[src/rtl/sck_pkg.sv]
// Shared types and default widths for the serial flash clock divider.
package sck_pkg;

  localparam int DIV_W_DEF = 8;
  localparam int CYC_W_DEF = 16;

  typedef enum logic {
    IDLE = 1'b0,
    RUN  = 1'b1
  } state_t;

endpackage

[src/rtl/sck_div_gen.sv]
// Burst-capable programmable clock divider producing the serial flash clock
// plus lead/trail edge strobes and a completion strobe for the shift logic.
module sck_div_gen
  import sck_pkg::*;
#(
  parameter int DIV_W = DIV_W_DEF,
  parameter int CYC_W = CYC_W_DEF
) (
  input  logic             clk_in,
  input  logic             rst,
  input  logic             start,
  input  logic             abort,
  input  logic [DIV_W-1:0] div,
  input  logic [CYC_W-1:0] cycles,
  input  logic             cpol,
  output logic             clk_out,
  output logic             lead,
  output logic             trail,
  output logic             busy,
  output logic             done
);

  state_t             state_q, state_d;
  logic [DIV_W-1:0]   cnt_q, cnt_d;
  logic [CYC_W-1:0]   rem_q, rem_d;
  logic [DIV_W-1:0]   div_q, div_d;
  logic               cpol_q, cpol_d;
  logic               clk_d, lead_d, trail_d, busy_d, done_d;

  // Next-state logic: idle tracking of cpol, burst launch, half-period counting and abort.
  always_comb begin
    state_d = state_q;
    cnt_d   = cnt_q;
    rem_d   = rem_q;
    div_d   = div_q;
    cpol_d  = cpol_q;
    clk_d   = clk_out;
    lead_d  = 1'b0;
    trail_d = 1'b0;
    busy_d  = busy;
    done_d  = 1'b0;
    case (state_q)
      IDLE: begin
        clk_d  = cpol;
        cnt_d  = '0;
        busy_d = 1'b0;
        if (start && !abort) begin
          div_d  = div;
          rem_d  = cycles;
          cpol_d = cpol;
          if (cycles != '0) begin
            state_d = RUN;
            busy_d  = 1'b1;
          end else begin
            done_d = 1'b1;
          end
        end
      end
      RUN: begin
        if (abort) begin
          clk_d   = cpol_q;
          busy_d  = 1'b0;
          cnt_d   = '0;
          rem_d   = '0;
          state_d = IDLE;
        end else if (cnt_q == div_q) begin
          cnt_d = '0;
          clk_d = ~clk_out;
          if (clk_out == cpol_q) begin
            lead_d = 1'b1;
          end else begin
            trail_d = 1'b1;
            rem_d   = rem_q - 1'b1;
            if (rem_q == CYC_W'(1)) begin
              state_d = IDLE;
              busy_d  = 1'b0;
              done_d  = 1'b1;
            end
          end
        end else begin
          cnt_d = cnt_q + 1'b1;
        end
      end
      default: state_d = IDLE;
    endcase
  end

  // State and output registers with synchronous active-low clear.
  always_ff @(posedge clk_in) begin
    if (!rst) begin
      state_q <= IDLE;
      cnt_q   <= '0;
      rem_q   <= '0;
      div_q   <= '0;
      cpol_q  <= 1'b0;
      clk_out <= 1'b0;
      lead    <= 1'b0;
      trail   <= 1'b0;
      busy    <= 1'b0;
      done    <= 1'b0;
    end else begin
      state_q <= state_d;
      cnt_q   <= cnt_d;
      rem_q   <= rem_d;
      div_q   <= div_d;
      cpol_q  <= cpol_d;
      clk_out <= clk_d;
      lead    <= lead_d;
      trail   <= trail_d;
      busy    <= busy_d;
      done    <= done_d;
    end
  end

endmodule

[config.mk]
export PLATFORM = asap7
export DESIGN_NAME = sck_div_gen
export DESIGN_NICKNAME = d
export VERILOG_FILES = /design/src/rtl/sck_pkg.sv /design/src/rtl/sck_div_gen.sv
export SDC_FILE = /design/constraint.sdc
export NUM_CORES = 1
export LEC_CHECK = 0
export CAP_MARGIN = 10
export CORE_UTILIZATION = 28
export CORNER = TC
export DETAILED_ROUTE_END_ITERATION = 10
export DONT_BUFFER_PORTS = 1
export GPL_TIMING_DRIVEN = 0
export PLACE_DENSITY_LB_ADDON = 0.08
export SYNTH_ARGS = -nofsm -noshare
export SYNTH_HDL_FRONTEND = slang
export SYNTH_SLANG_ARGS = --single-unit
export TNS_END_PERCENT = 1
[constraint.sdc]
# times in ps, capacitances in fF
create_clock -name clk_in -period 241 [get_ports clk_in]
set_input_delay 48.2 -clock clk_in [delete_from_list [all_inputs] [get_ports clk_in]]
set_output_delay 48.2 -clock clk_in [all_outputs]
set_load 1 [all_outputs]
[asap7_excerpts/config.mk]
# From asap7/config.mk (excerpt)
# The design's config.mk overrides what is set with ?=.
export DONT_USE_CELLS          = *x1p*_ASAP7* *xp*_ASAP7*
export DONT_USE_CELLS          += SDF* ICG*
export PLACE_DENSITY ?= 0.60
export MIN_ROUTING_LAYER       ?= M2
export MIN_CLK_ROUTING_LAYER   ?= M4
export MAX_ROUTING_LAYER       ?= M7
[asap7_excerpts/tech.lef]
# From asap7/lef/asap7_tech_1x_201209.lef (excerpt)
LAYER M1
  TYPE ROUTING ;
  DIRECTION VERTICAL ;
  PITCH 0.036 ;
  WIDTH 0.018 ;
END M1
LAYER M2
  TYPE ROUTING ;
  DIRECTION HORIZONTAL ;
  WIDTH 0.018 ;
  PITCH 0.045 0.036 ;
END M2
LAYER M3
  TYPE ROUTING ;
  DIRECTION VERTICAL ;
  PITCH 0.036 ;
  WIDTH 0.018 ;
END M3
LAYER M4
  TYPE ROUTING ;
  DIRECTION HORIZONTAL ;
  PITCH 0.048 ;
  WIDTH 0.024 ;
END M4
LAYER M5
  TYPE ROUTING ;
  DIRECTION VERTICAL ;
  PITCH 0.048 ;
  WIDTH 0.024 ;
END M5
LAYER M6
  TYPE ROUTING ;
  DIRECTION HORIZONTAL ;
  PITCH 0.064 ;
  WIDTH 0.032 ;
END M6
LAYER M7
  TYPE ROUTING ;
  DIRECTION VERTICAL ;
  PITCH 0.064 ;
  WIDTH 0.032 ;
  TYPE ROUTING ;
  DIRECTION VERTICAL ;
END M7
# From asap7/lef/asap7sc7p5t_28_R_1x_220121a.lef (excerpt)
SITE asap7sc7p5t
  CLASS CORE ;
  SIZE 0.054 BY 0.270 ;
END asap7sc7p5t
[asap7_excerpts/setRC.tcl]
# From asap7/setRC.tcl (excerpt)
# Resistance in kohm and capacitance in fF, per um of wire. Final timing uses extracted values instead.
set_layer_rc -layer M2 -resistance 4.62311E-02 -capacitance 1.84542E-01
set_layer_rc -layer M3 -resistance 3.63251E-02 -capacitance 1.53955E-01
set_layer_rc -layer M4 -resistance 2.03083E-02 -capacitance 1.89434E-01
set_layer_rc -layer M5 -resistance 1.93005E-02 -capacitance 1.71593E-01
set_layer_rc -layer M6 -resistance 1.18619E-02 -capacitance 1.76146E-01
set_layer_rc -layer M7 -resistance 1.25311E-02 -capacitance 1.47030E-01
set_wire_rc -signal -resistance 3.23151E-02 -capacitance 1.73323E-01
set_wire_rc -clock -resistance 5.13971E-02 -capacitance 1.44549E-01
[asap7_excerpts/cells.lib]
/* Excerpt of the cell library that the flow read, with its values unchanged. It holds, for a
   selection of cell families, the type with the most total area after synthesis of the first run.
   It also covers part of the worst setup path after synthesis of the first run. Delay tables are
   given for some arcs of that path. Of an arc's conditions, only those that set its delay on the
   path are kept. Units and nominal conditions, the same in each file, are given once. Other cells,
   attributes and tables are omitted. */
/* asap7/lib/NLDM/asap7sc7p5t_AO_RVT_TT_nldm_211120.lib.gz */
library (asap7sc7p5t_AO_RVT_TT_nldm_211120) {
  delay_model : table_lookup;
  capacitive_load_unit (1,ff);
  leakage_power_unit : "1pW";
  time_unit : "1ps";
  voltage_unit : "1V";
  nom_temperature : 25;
  nom_voltage : 0.7;
  operating_conditions (PVT_0P7V_25C) {
    process : 1;
    temperature : 25;
    voltage : 0.7;
  }
  lu_table_template (delay_template_7x7_x1) {
    variable_1 : input_net_transition;
    variable_2 : total_output_net_capacitance;
  }
  cell (AO21x1_ASAP7_75t_R) {
    area : 0.08748;
    pin (Y) {
      direction : output;
      function : "(A1 * A2) + (B)";
      timing () {
        related_pin : "A2";
        timing_sense : positive_unate;
        timing_type : combinational;
        cell_rise (delay_template_7x7_x1) {
          index_1 ("5, 10, 20, 40, 80, 160, 320");
          index_2 ("0.72, 1.44, 2.88, 5.76, 11.52, 23.04, 46.08");
          values ( \
            "16.8038, 20.1051, 26.1078, 37.6107, 60.3662, 105.754, 196.461", \
            "18.3292, 21.6238, 27.6304, 39.1432, 61.905, 107.305, 198.041", \
            "21.2231, 24.5057, 30.5382, 42.0399, 64.8235, 110.225, 200.943", \
            "25.2341, 28.6033, 34.7902, 46.37, 69.168, 114.581, 205.303", \
            "30.7877, 34.2057, 40.339, 51.9906, 75.0325, 120.461, 211.18", \
            "38.0617, 41.5957, 47.7751, 59.34, 82.2048, 127.989, 218.891", \
            "47.2921, 51.3045, 57.6855, 69.2553, 92.0466, 137.555, 229.176" \
          );
        }
      }
    }
    pin (A1) {
      direction : input;
      capacitance : 0.556025;
    }
    pin (A2) {
      direction : input;
      capacitance : 0.57002;
    }
    pin (B) {
      direction : input;
      capacitance : 0.570737;
    }
  }
}
/* asap7/lib/NLDM/asap7sc7p5t_OA_RVT_TT_nldm_211120.lib.gz */
library (asap7sc7p5t_OA_RVT_TT_nldm_211120) {
  lu_table_template (delay_template_7x7_x1) {
    variable_1 : input_net_transition;
    variable_2 : total_output_net_capacitance;
  }
  cell (OA211x2_ASAP7_75t_R) {
    area : 0.11664;
    leakage_power () {
      value : 158.446;
    }
    pin (Y) {
      direction : output;
      function : "(A1 * B * C) + (A2 * B * C)";
      timing () {
        related_pin : "B";
        timing_sense : positive_unate;
        timing_type : combinational;
        when : "(A1 * !A2 * C)";
        cell_rise (delay_template_7x7_x1) {
          index_1 ("5, 10, 20, 40, 80, 160, 320");
          index_2 ("1.44, 2.88, 5.76, 11.52, 23.04, 46.08, 92.16");
          values ( \
            "26.8818, 31.0281, 37.9467, 50.1632, 73.3095, 118.95, 209.947", \
            "28.1596, 32.3016, 39.224, 51.4423, 74.5994, 120.24, 211.237", \
            "30.5514, 34.6914, 41.607, 53.8302, 76.9886, 122.632, 213.629", \
            "35.2752, 39.3389, 46.2939, 58.5393, 81.6918, 127.335, 218.341", \
            "41.9264, 46.1961, 53.2508, 65.6439, 88.9359, 134.556, 225.561", \
            "51.2386, 55.7007, 62.8966, 75.3575, 98.6888, 144.629, 235.633", \
            "61.6495, 66.6284, 74.2375, 86.9493, 110.284, 155.894, 247.075" \
          );
        }
      }
    }
    pin (A1) {
      direction : input;
      capacitance : 0.488092;
    }
    pin (A2) {
      direction : input;
      capacitance : 0.516908;
    }
    pin (B) {
      direction : input;
      capacitance : 0.393812;
    }
    pin (C) {
      direction : input;
      capacitance : 0.404454;
    }
  }
}
/* asap7/lib/NLDM/asap7sc7p5t_SEQ_RVT_TT_nldm_220123.lib */
library (asap7sc7p5t_SEQ_RVT_TT_nldm_220123) {
  cell (DFFHQNx1_ASAP7_75t_R) {
    area : 0.2916;
    leakage_power () {
      value : 229.737;
    }
    pin (QN) {
      direction : output;
      function : "IQN";
    }
    pin (CLK) {
      direction : input;
      capacitance : 0.474736;
    }
    pin (D) {
      direction : input;
      capacitance : 0.558822;
    }
    ff (IQN,IQNN) {
      clocked_on : "CLK";
      next_state : "!D";
    }
  }
}
/* asap7/lib/NLDM/asap7sc7p5t_SIMPLE_RVT_TT_nldm_211120.lib.gz */
library (asap7sc7p5t_SIMPLE_RVT_TT_nldm_211120) {
  cell (AND3x1_ASAP7_75t_R) {
    area : 0.08748;
    leakage_power () {
      value : 100.76;
    }
    pin (Y) {
      direction : output;
      function : "(A * B * C)";
    }
    pin (A) {
      direction : input;
      capacitance : 0.589755;
    }
    pin (B) {
      direction : input;
      capacitance : 0.553015;
    }
    pin (C) {
      direction : input;
      capacitance : 0.55229;
    }
  }
  cell (NAND2x1_ASAP7_75t_R) {
    area : 0.08748;
    leakage_power () {
      value : 91.2355;
    }
    pin (Y) {
      direction : output;
      function : "(!A) + (!B)";
    }
    pin (A) {
      direction : input;
      capacitance : 0.990183;
    }
    pin (B) {
      direction : input;
      capacitance : 0.990331;
    }
  }
  cell (XOR2x2_ASAP7_75t_R) {
    area : 0.16038;
    leakage_power () {
      value : 239.295;
    }
    pin (Y) {
      direction : output;
      function : "(A * !B) + (!A * B)";
    }
    pin (A) {
      direction : input;
      capacitance : 0.920837;
    }
    pin (B) {
      direction : input;
      capacitance : 0.972031;
    }
  }
}
---- The excerpt's cells in the synthesized netlist of the first run ----
cells by type
  library cell                   number  total area (um2)
  DFFHQNx1                       39      11.372
  OA211x2                        21      2.449
  NAND2x1                        21      1.837
  XOR2x2                         10      1.604
  AND3x1                         18      1.575
  AO21x1                         9       0.787
  types not in the excerpt (25)  135     13.866
  total                          253     33.490

---- Worst setup path after synthesis of the first run, arc by arc ----
Ideal clock, no wire load.
start of the path
  path type ............................... reg2reg
  launch clock arrival .................... 0.0 ps
arc by arc
  library cell  arc      edges       slew at the input (ps)  load capacitance (fF)  arc delay (ps)
  DFFHQNx1      CLK->QN  rise->fall  0.0                     5.17                   67.1
  XOR2x1        A->Y     fall->fall  49.4                    0.57                   32.4
  OR4x1         D->Y     fall->fall  16.4                    3.14                   50.6
  OAI21x1       A1->Y    fall->rise  30.4                    2.95                   27.4
  BUFx3         A->Y     rise->rise  36.3                    5.53                   31.0
  AO21x1        A2->Y    rise->rise  20.9                    0.39                   19.9
  OA211x2       B->Y     rise->rise  8.7                     0.56                   25.3
at the end point
  arrival time ............................ 253.7 ps
  required time ........................... 220.8 ps
  setup slack ............................. -32.9 ps

==> summary.md, run 1 <==
| Metric | Value |
|---|---|
| Skew-Pair Late Insertion Delay | `58 ps` |
| Clock network fraction of total power | `26.4%` |
| #FFs+latches synth | `39` |
| GP Congestion | `0.527` |
| Worst reg2reg path depth | `5` |
| Switching share of power | `30.9%` |
| Die span in y | `12.9 µm` |
| Net Switching | `154 µW` |
| Synth Warn # | `1` |
| Max Clk Rate | `3720 MHz` |
| Initial core utilization | `28.4%` |
| Reg-to-reg critical path startpoint | `rem_q[9]` |
| Commonest non-fill, non-tap cell in the layout | `DFFHQNx1` |
| CP Launch Type | `register` |
| Via count | `2517` |
| R2R setup slack | `-28 ps` |
| M3 routed WL | `370 µm` |
| Final HPWL DP | `615 µm` |
| Maxcap violations | `0` |
| Clock Skew | `3.15 ps` |
| Worst Setup SP | `rem_q[9]` |
| Cell variety after synth | `31` |
| P&R area growth vs syn | `18.9%` |
| DP Area | `35.8 µm²` |
| P_int | `345 µW` |
| Clk root buf | `BUFx4` |
| Synthesized Nets | `282` |
| Hold Vio Cnt, Final | `0` |
| Cts bufs inserted | `5` |
| Fin crit share | `112%` |
| Maximum VDD drop | `0.00606 V` |
| Fin util | `33.8%` |
| Clock Tree Buf Depth | `2` |
| Drt drc | `0` |
| Total congestion overflow | `0` |
| M4 WL | `69 µm` |
| Core area | `118 µm²` |
| Row cnt | `40` |
| Actual slew at the worst max-slew pin | `99.5 ps` |
| Static leakage | `34.4 nW` |
| Setup crit end | `done` |
| Clock sinks | `39` |
| Final setup viols | `21` |
| Most frequent cells in the layout | `DFFHQNx1 (36), BUFx3 (22), OA211x2 (21), NAND2x1 (20), BUFx2 (19)` |
| Highest metal used | `M5` |
| Dpl cells | `333` |
| Critical path data arrival time | `316 ps` |
| Final ANT Viol Nets | `0` |
| Hold depth | `2` |
| Worst flop-to-flop path endpoint | `done` |
| Slew Limit Fails | `0` |
| Hold crit path type | `in2reg` |
| Seq/Total Area, Yosys | `34.0%` |
| Post-Syn Instances | `253` |
| Final wirelength | `866 µm` |
| Worst-path fanout max | `6` |
| I/O pin cnt | `34` |
| Setup tns final | `-446 ps` |
| Drt pass-1 iters | `4` |
| Share of layout cells above drive strength 1 | `41.6%` |
| CTS tree | `done` |
| Power per cell area | `12500 mW/mm²` |
| Total Routing Usage GR | `6.54%` |
| Hold Startpoint | `start` |
| Routed vias/inst | `6.78` |
| Synthesized cell area | `33.5 µm²` |
| Die area | `167 µm²` |
| Setup ws final | `-27.8 ps` |
| Worst-path clk slew | `26 ps` |
| Vias in the first global route | `2346` |
| Fin nets | `319` |
| Setup Slack @ Placement | `-51.3 ps` |
| Post-route cell area | `39.8 µm²` |
| Failing checks | `negative setup slack` |
| Tmin final | `269 ps` |
| Avg Cell Area, Syn | `0.132 µm²` |
| Crit path kind | `reg2reg` |
| Critical Path RT | `288 ps` |
| Port bufs | `0` |
| Die Wd | `12.9 µm` |
| Slew headroom | `68.9%` |
| Tot Pwr | `499 µW` |
| RSZ-0062 raised after global routing | `yes` |
| Worst hold slack | `8.97 ps` |
| Routed WL per cell | `2.33 µm` |
| Seq pwr share | `44.0%` |
| Largest net degree at the start of global routing | `14` |
| Comb power frac | `29.6%` |
| Layout Cells excl Fill | `371` |
| DR iter-0 viols | `72` |
| # diodes | `0` |
| Wl on M2 | `399 µm` |
| Status | `finished with violations` |
| Nature of the critical path endpoint | `register` |
| First-pass GRT wire length | `1300 µm` |
| CTS HTree Levels | `2` |
[critical path, cell delays in order, from the launching register on]
cell      delay [ps]
DFFHQNx2          74
AND4x1            46
AND5x1            47
AND4x1            38
AND3x1            29
OA21x2            22
[registers in the layout, indices dropped and copies added, names as in the netlist]
name,flops
rem_q,16
cnt_q,8
div_q,8
busy,1
clk_out,1
cpol_q,1
done,1
lead,1
state_q,1
trail,1
[layout make-up]
class / instances / area (µm²)
Tap cell: 80 / 2.33
Inverter: 17 / 0.744
Clock inverter: 2 / 0.175
Timing Repair Buffer: 30 / 2.62
Buffer: 18 / 1.65
Sequential cell: 39 / 11.4
Multi-Input combinational cell: 179 / 20.1
Fill cell: 576 / 78.0
Clock buffer: 6 / 0.714
[worst min path at each step]
stage,to,slack [ps]
floorplan,rem_q[12],60
global placement,rem_q[12],63
detailed placement,rem_q[12],63
CTS,div_q[3],0.07
global route,state_q,5
finish,state_q,9
[Yosys cell counts]
| cell type | count | share of area (%) |
|---|---|---|
| DFFHQNx1 | 39 | 34 |
| NAND2x1 | 21 | 5.5 |
| OA211x2 | 21 | 7.3 |
| AND3x1 | 18 | 4.7 |
| INVx1 | 17 | 2.2 |
| BUFx2 | 15 | 3.3 |
| AND4x1 | 13 | 4.0 |
| AND2x2 | 10 | 2.6 |
| XOR2x2 | 10 | 4.8 |
| AO21x1 | 9 | 2.4 |
| OAI21x1 | 7 | 2.4 |
| OR4x1 | 7 | 2.1 |
| XNOR2x2 | 7 | 3.4 |
| NOR2x1 | 6 | 1.6 |
| AO32x1 | 5 | 1.7 |
| AOI211x1 | 5 | 2.6 |
| AOI21x1 | 5 | 1.7 |
| AOI22x1 | 5 | 2.2 |
| OR2x2 | 5 | 1.3 |
| AO22x1 | 4 | 1.6 |
| OA21x2 | 4 | 1.2 |
| OR3x1 | 4 | 1.0 |
| AO21x2 | 3 | 0.91 |
| AO221x1 | 3 | 1.3 |
| AND5x1 | 2 | 0.70 |
| AOI221x1 | 2 | 1.2 |
| BUFx3 | 2 | 0.52 |
| BUFx6f | 1 | 0.44 |
| NAND3x1 | 1 | 0.48 |
| OR5x1 | 1 | 0.35 |
| XOR2x1 | 1 | 0.52 |
[cell families (layout without fill, tap and decap cells)]
logic type	Yosys count	in the layout	synth area share, %
simple gates	88	88	24.3
compound gates	73	73	26.6
flops	39	39	34.0
buf+inv	35	73	6.44
xor+xnor	18	18	8.66
[power by group through the flow]
stage / combinational (mW) / sequential (mW) / clock, mW
floorplan: 0.117 / 0.227 / 0
global placement: 0.130 / 0.229 / 0
detailed placement: 0.130 / 0.229 / 0
CTS: 0.143 / 0.220 / 0.136
global route: 0.155 / 0.221 / 0.144
finish: 0.148 / 0.220 / 0.132
[timing repair]
| action | CTS | global route |
|---|---|---|
| pin swaps | 10 | 6 |
| endpoints found under the setup margin | 39 | 34 |
| setup buffers | 14 | 5 |
| gates resized for setup | 15 | 5 |
| cloned | 1 | 0 |
| hold buffers | 2 | 8 |
| endpoints found under the hold margin | 2 | 8 |
[routing by layer]
layer	vias up	global-route usage [%]
M1	995	-
M2	1389	16.0
M3	112	11.3
M4	21	3.06
M5	0	2.00
M6	0	0
M7	-	0
Note: power is estimated with default switching activity, not from simulation.
==> inputs of run 2 (changes only) <==
--- a/config.mk
+++ b/config.mk
@@ -8,9 +8,11 @@
 export CAP_MARGIN = 10
 export CORE_UTILIZATION = 28
 export CORNER = TC
+export CTS_BUF_LIST = BUFx8_ASAP7_75t_R
 export DETAILED_ROUTE_END_ITERATION = 10
 export DONT_BUFFER_PORTS = 1
 export GPL_TIMING_DRIVEN = 0
+export HOLD_SLACK_MARGIN = 2.0
 export PLACE_DENSITY_LB_ADDON = 0.08
 export SYNTH_ARGS = -nofsm -noshare
 export SYNTH_HDL_FRONTEND = slang
==> summary.md, run 2 (synthesized netlist as in run 1, its figures left out) <==
| Metric | Value |
|---|---|
| Worst reg2reg path depth | `6` |
| Routed WL per cell | `2.40 µm` |
| Maxcap violations | `0` |
| Commonest non-fill, non-tap cell in the layout | `DFFHQNx1` |
| Die area | `167 µm²` |
| Critical path data arrival time | `308 ps` |
| Setup tns final | `-408 ps` |
| # diodes | `0` |
| First-pass GRT wire length | `1290 µm` |
| Setup ws final | `-29.7 ps` |
| Via count | `2456` |
| Largest register FFs | `16` |
| Worst Hold End | `rem_q[12]` |
| RSZ-0062 raised after global routing | `yes` |
| Worst Setup SP | `div_q[3]` |
| Share of layout cells above drive strength 1 | `38.8%` |
| Tmin final | `271 ps` |
| Clock Tree Buf Depth | `2` |
| Hold Vio Cnt, Final | `0` |
| Max Clk Rate | `3690 MHz` |
| Hold Startpoint | `cycles[12]` |
| CP Launch Type | `register` |
| P&R area growth vs syn | `15.8%` |
| I/O pin cnt | `34` |
| Clock Skew | `2.30 ps` |
| Skew-Pair Late Insertion Delay | `49 ps` |
| Fin crit share | `112%` |
| Slew headroom | `70.3%` |
| Routed vias/inst | `6.90` |
| Routing usage on M2 | `15.7%` |
| Worst flop-to-flop path endpoint | `rem_q[1]` |
| Layout Cells excl Fill | `356` |
| Grt M3 use | `11.2%` |
| CTS HTree Levels | `2` |
| M4 usage | `3.11%` |
| Most flops, register | `rem_q` |
| Final setup viols | `21` |
| Drt pass-1 iters | `4` |
| Filler cell count | `569` |
| GP Congestion | `0.527` |
| Hold_buf cts | `0` |
| CP max-delay cell | `DFFHQNx1` |
| Initial core utilization | `28.4%` |
| Hold crit path type | `in2reg` |
| Maximum VDD drop | `0.00433 V` |
| DR iter-0 viols | `66` |
| Port bufs | `0` |
| Total Routing Usage GR | `6.49%` |
| Final ANT Viol Nets | `0` |
| R2R setup slack | `-30 ps` |
| CTS tree | `done` |
| Critical Path RT | `279 ps` |
| Worst-path fanout max | `10` |
| Fin util | `32.9%` |
| Row cnt | `40` |
| Fin nets | `304` |
| Drt drc | `0` |
| Core area | `118 µm²` |
| Slew Limit Fails | `0` |
| Largest net degree at the start of global routing | `14` |
| Final wirelength | `853 µm` |
| GR peak layer | `M2` |
| Final HPWL DP | `615 µm` |
| Clock sinks | `39` |
| Static leakage | `33.3 nW` |
| Die span in y | `12.9 µm` |
| Die Wd | `12.9 µm` |
| Crit path kind | `reg2reg` |
| Hold depth | `2` |
| Worst-path clk slew | `17 ps` |
| Most frequent cells in the layout | `DFFHQNx1 (35), OA211x2 (21), NAND2x1 (20), BUFx3 (19), AND3x1 (18)` |
| Reg-to-reg critical path startpoint | `div_q[3]` |
| Top Registers | `rem_q (16), cnt_q (8), div_q (8)` |
| Nature of the critical path endpoint | `register` |
| Dpl cells | `333` |
| Total congestion overflow | `0` |
| Power per cell area | `13200 mW/mm²` |
| Max stage delay on crit path | `58 ps` |
| Failing checks | `negative setup slack` |
| Vias in the first global route | `2312` |
| Clk root buf | `BUFx8` |
| Status | `finished with violations` |
| Actual slew at the worst max-slew pin | `94.9 ps` |
| Crit path cell chain | `XOR2x2, OR4x1, OAI21x1, BUFx6f, AND4x1, AO21x2` |
| Cts bufs inserted | `5` |
| Worst hold slack | `8.30 ps` |
-- run 2: cell types whose count changed in the layout (fill, tap and decap cells not counted) --
cell      before  now
BUFx4f         2    1
BUFx8          0    5
DFFHQNx1      36   35
DFFHQNx2       3    4
INVx2          0    1
BUFx4          5    0
BUFx6f         5    4
BUFx10         1    0
BUFx2         19    9
BUFx3         22   19
-- run 2: cell type report --
class,instances,area [µm²],share of cell area [%]
Clock inverter,3,0.233,0.602
Clock buffer,5,0.875,2.26
Tap cell,80,2.33,6.02
Inverter,17,0.744,1.92
Timing Repair Buffer,15,1.34,3.46
Buffer,18,1.68,4.32
Sequential cell,39,11.4,29.5
Multi-Input combinational cell,179,20.1,52.0
-- run 2: timing repair --
action / CTS / global route
pin swaps: 11 / 7
cloned: 0 / 0
endpoints found under the setup margin: 38 / 30
setup buffers: 12 / 3
resized for setup: 15 / 4
-- run 2: critical path, delay by kind of cell, from the launching register on --
family | cells | cell delay (ps)
xor+xnor | 1 | 30
flops | 1 | 58
buf+inv | 1 | 29
compound gates | 2 | 53
simple gates | 2 | 85
-- run 2: worst max path at each step --
stage / endpoint / slack [ps] / cells after the start
final: rem_q[1] / -30 / 6
after global routing: rem_q[1] / -39 / 6
after CTS: rem_q[1] / -30 / 6
after detailed placement: rem_q[5] / -51 / 6
after global placement: rem_q[1] / -52 / 6
after floorplan: rem_q[11] / -26 / 6
-- run 2: metal layers --
| layer | vias up | share of wire, % | wire length, µm |
|---|---|---|---|
| M6 | 0 | 0 | 0 |
| M2 | 1364 | 45 | 383 |
| M5 | 0 | 3.9 | 33 |
| M7 | - | 0 | 0 |
| M4 | 25 | 8.6 | 73 |
| M3 | 102 | 42 | 362 |
| M1 | 965 | - | - |
-- run 2: per-stage QoR --
stage	total power [mW]	setup WS (ps)	area, µm²
final	0.513	-29.7	38.8
after global routing	0.533	-38.8	38.8
after CTS	0.516	-29.5	38.4
after detailed placement	0.359	-51.3	35.8
after global placement	0.359	-52.4	35.8
after floorplan	0.343	-25.8	33.5
-- run 2: where the power goes --
group	total, mW	internal, mW	leakage [nW]	switching [mW]
Clock	0.151	0.0761	1.45	0.0749
Sequential	0.221	0.209	8.92	0.0127
Combinational	0.140	0.0729	22.9	0.0675
==> inputs of run 3 (changes only) <==
--- a/config.mk
+++ b/config.mk
@@ -6,6 +6,7 @@
 export NUM_CORES = 1
 export LEC_CHECK = 0
 export CAP_MARGIN = 10
+export CORE_MARGIN = 0.5
 export CORE_UTILIZATION = 28
 export CORNER = TC
 export CTS_BUF_LIST = BUFx8_ASAP7_75t_R
@@ -14,6 +15,7 @@
 export GPL_TIMING_DRIVEN = 0
 export HOLD_SLACK_MARGIN = 2.0
 export PLACE_DENSITY_LB_ADDON = 0.08
+export SKIP_CTS_REPAIR_TIMING = 1
 export SYNTH_ARGS = -nofsm -noshare
 export SYNTH_HDL_FRONTEND = slang
 export SYNTH_SLANG_ARGS = --single-unit
==> summary.md, run 3 (synthesized netlist as in run 1, its figures left out) <==
| Metric | Value |
|---|---|
| GR peak layer | `M2` |
| Most flops, register | `rem_q` |
| Initial core utilization | `28.6%` |
| Commonest non-fill, non-tap cell in the layout | `DFFHQNx1` |
| Static leakage | `32.6 nW` |
| M4 usage | `2.48%` |
| Final setup viols | `21` |
| Nature of the critical path endpoint | `register` |
| Crit path kind | `reg2reg` |
| CP max-delay cell | `DFFHQNx1` |
| Slew headroom | `69.2%` |
| CP Launch Type | `register` |
| Die span in y | `11.9 µm` |
| Critical path data arrival time | `321 ps` |
| Final ANT Viol Nets | `0` |
| R2R setup slack | `-36 ps` |
| Switching share of power | `30.2%` |
| Max Clk Rate | `3600 MHz` |
| GP Congestion | `0.512` |
| Status | `finished with violations` |
| Total Routing Usage GR | `7.39%` |
| Comb power frac | `27.5%` |
| Post-route cell area | `38.7 µm²` |
| Layout Cells excl Fill | `353` |
| Clk root buf | `BUFx8` |
| Worst flop-to-flop path endpoint | `rem_q[7]` |
| Actual slew at the worst max-slew pin | `98.5 ps` |
| P&R area growth vs syn | `15.6%` |
| Fin crit share | `115%` |
| RSZ-0062 raised after global routing | `yes` |
| Final HPWL DP | `596 µm` |
| Routing usage on M2 | `17.9%` |
| Net Switching | `155 µW` |
| Most frequent cells in the layout | `DFFHQNx1 (36), OA211x2 (21), NAND2x1 (20), AND3x1 (18), INVx1 (17)` |
| Hold Startpoint | `cycles[12]` |
| First-pass GRT wire length | `1230 µm` |
| Worst Path Buf+Inv | `0` |
| Dpl cells | `333` |
| Row cnt | `40` |
| Power per cell area | `13300 mW/mm²` |
| Maximum VDD drop | `0.00401 V` |
| CP top delay family | `simple AND/OR/NAND/NOR gates` |
| Clock Skew | `2.45 ps` |
| Tot Pwr | `514 µW` |
| Largest net degree at the start of global routing | `14` |
| Hold crit path type | `in2reg` |
| Routed vias/inst | `7.01` |
| Via count | `2476` |
| Clock Tree Buf Depth | `2` |
| DP Area | `35.8 µm²` |
| Seq pwr share | `43.2%` |
| Drt pass-1 iters | `3` |
| Setup ws final | `-36.5 ps` |
| Cts bufs inserted | `5` |
| Crit path cell chain | `XOR2x2, OR4x1, OA21x2, OR4x1, OA211x2` |
| Fin util | `33.0%` |
| Fin nets | `301` |
| Worst-path clk slew | `17 ps` |
| Total congestion overflow | `0` |
| Reg-to-reg critical path startpoint | `cnt_q[1]` |
| Top cell by count, worst path | `OR4x1` |
| Worst-path fanout max | `6` |
| Worst reg2reg path depth | `5` |
| Vias in the first global route | `2216` |
| Skew-Pair Late Insertion Delay | `49 ps` |
| CTS HTree Levels | `2` |
| Worst hold slack | `8.09 ps` |
| Critical Path RT | `285 ps` |
| Port bufs | `0` |
| Slew Limit Fails | `0` |
| Clock network fraction of total power | `29.2%` |
| Core area | `117 µm²` |
| Die area | `142 µm²` |
| Share of layout cells above drive strength 1 | `38.8%` |
| Hold depth | `2` |
| Failing checks | `negative setup slack` |
| Worst Hold End | `rem_q[12]` |
| Register area | `11.4 µm²` |
| Tmin final | `277 ps` |
| Area of the multi-input gates | `20.3 µm²` |
| Largest register FFs | `16` |
| Final wirelength | `830 µm` |
| Hold Vio Cnt, Final | `0` |
| Setup Slack @ Placement | `-49.5 ps` |
| P_int | `359 µW` |
| # diodes | `0` |
| Drt drc | `0` |
| Die Wd | `11.9 µm` |
| I/O pin cnt | `34` |
| Top Registers | `rem_q (16), cnt_q (8), div_q (8)` |
| Filler cell count | `574` |
| Setup tns final | `-542 ps` |
| Clock sinks | `39` |
| Max stage delay on crit path | `61 ps` |
| Routed WL per cell | `2.35 µm` |
| Grt M3 use | `13.5%` |
| CTS tree | `done` |
| Maxcap violations | `0` |
| DR iter-0 viols | `35` |
run 3: area by class of cell:
cell class / count / area share [%]
buffer: 18 / 4.14
clock buffer: 5 / 2.26
timing repair buffer: 12 / 3.16
tap: 80 / 6.03
inverter: 17 / 1.92
sequential: 39 / 29.5
multi-input combinational: 179 / 52.4
clock inverter: 3 / 0.603
run 3: per-layer routing:
metal,vias to the layer above,wire (µm)
M1,959,-
M2,1376,358
M3,113,371
M4,28,65
M5,0,35
M6,0,0
M7,-,0
run 3: how the worst max path moves through the flow:
stage	to	startpoint	cells past startpoint	slack, ps
after floorplan	rem_q[11]	cnt_q[0]	6	-26
after global placement	rem_q[0]	cnt_q[1]	6	-50
after detailed placement	rem_q[5]	cnt_q[1]	6	-50
after CTS	rem_q[0]	cnt_q[1]	6	-51
after global routing	rem_q[7]	cnt_q[1]	5	-44
final	rem_q[7]	cnt_q[1]	5	-36
run 3: power groups by stage:
stage / Clock, mW / Combinational, mW / Sequential [mW]
finish: 0.150 / 0.142 / 0.222
global route: 0.161 / 0.149 / 0.223
CTS: 0.155 / 0.130 / 0.222
detailed placement: 0 / 0.129 / 0.229
global placement: 0 / 0.130 / 0.229
floorplan: 0 / 0.117 / 0.227
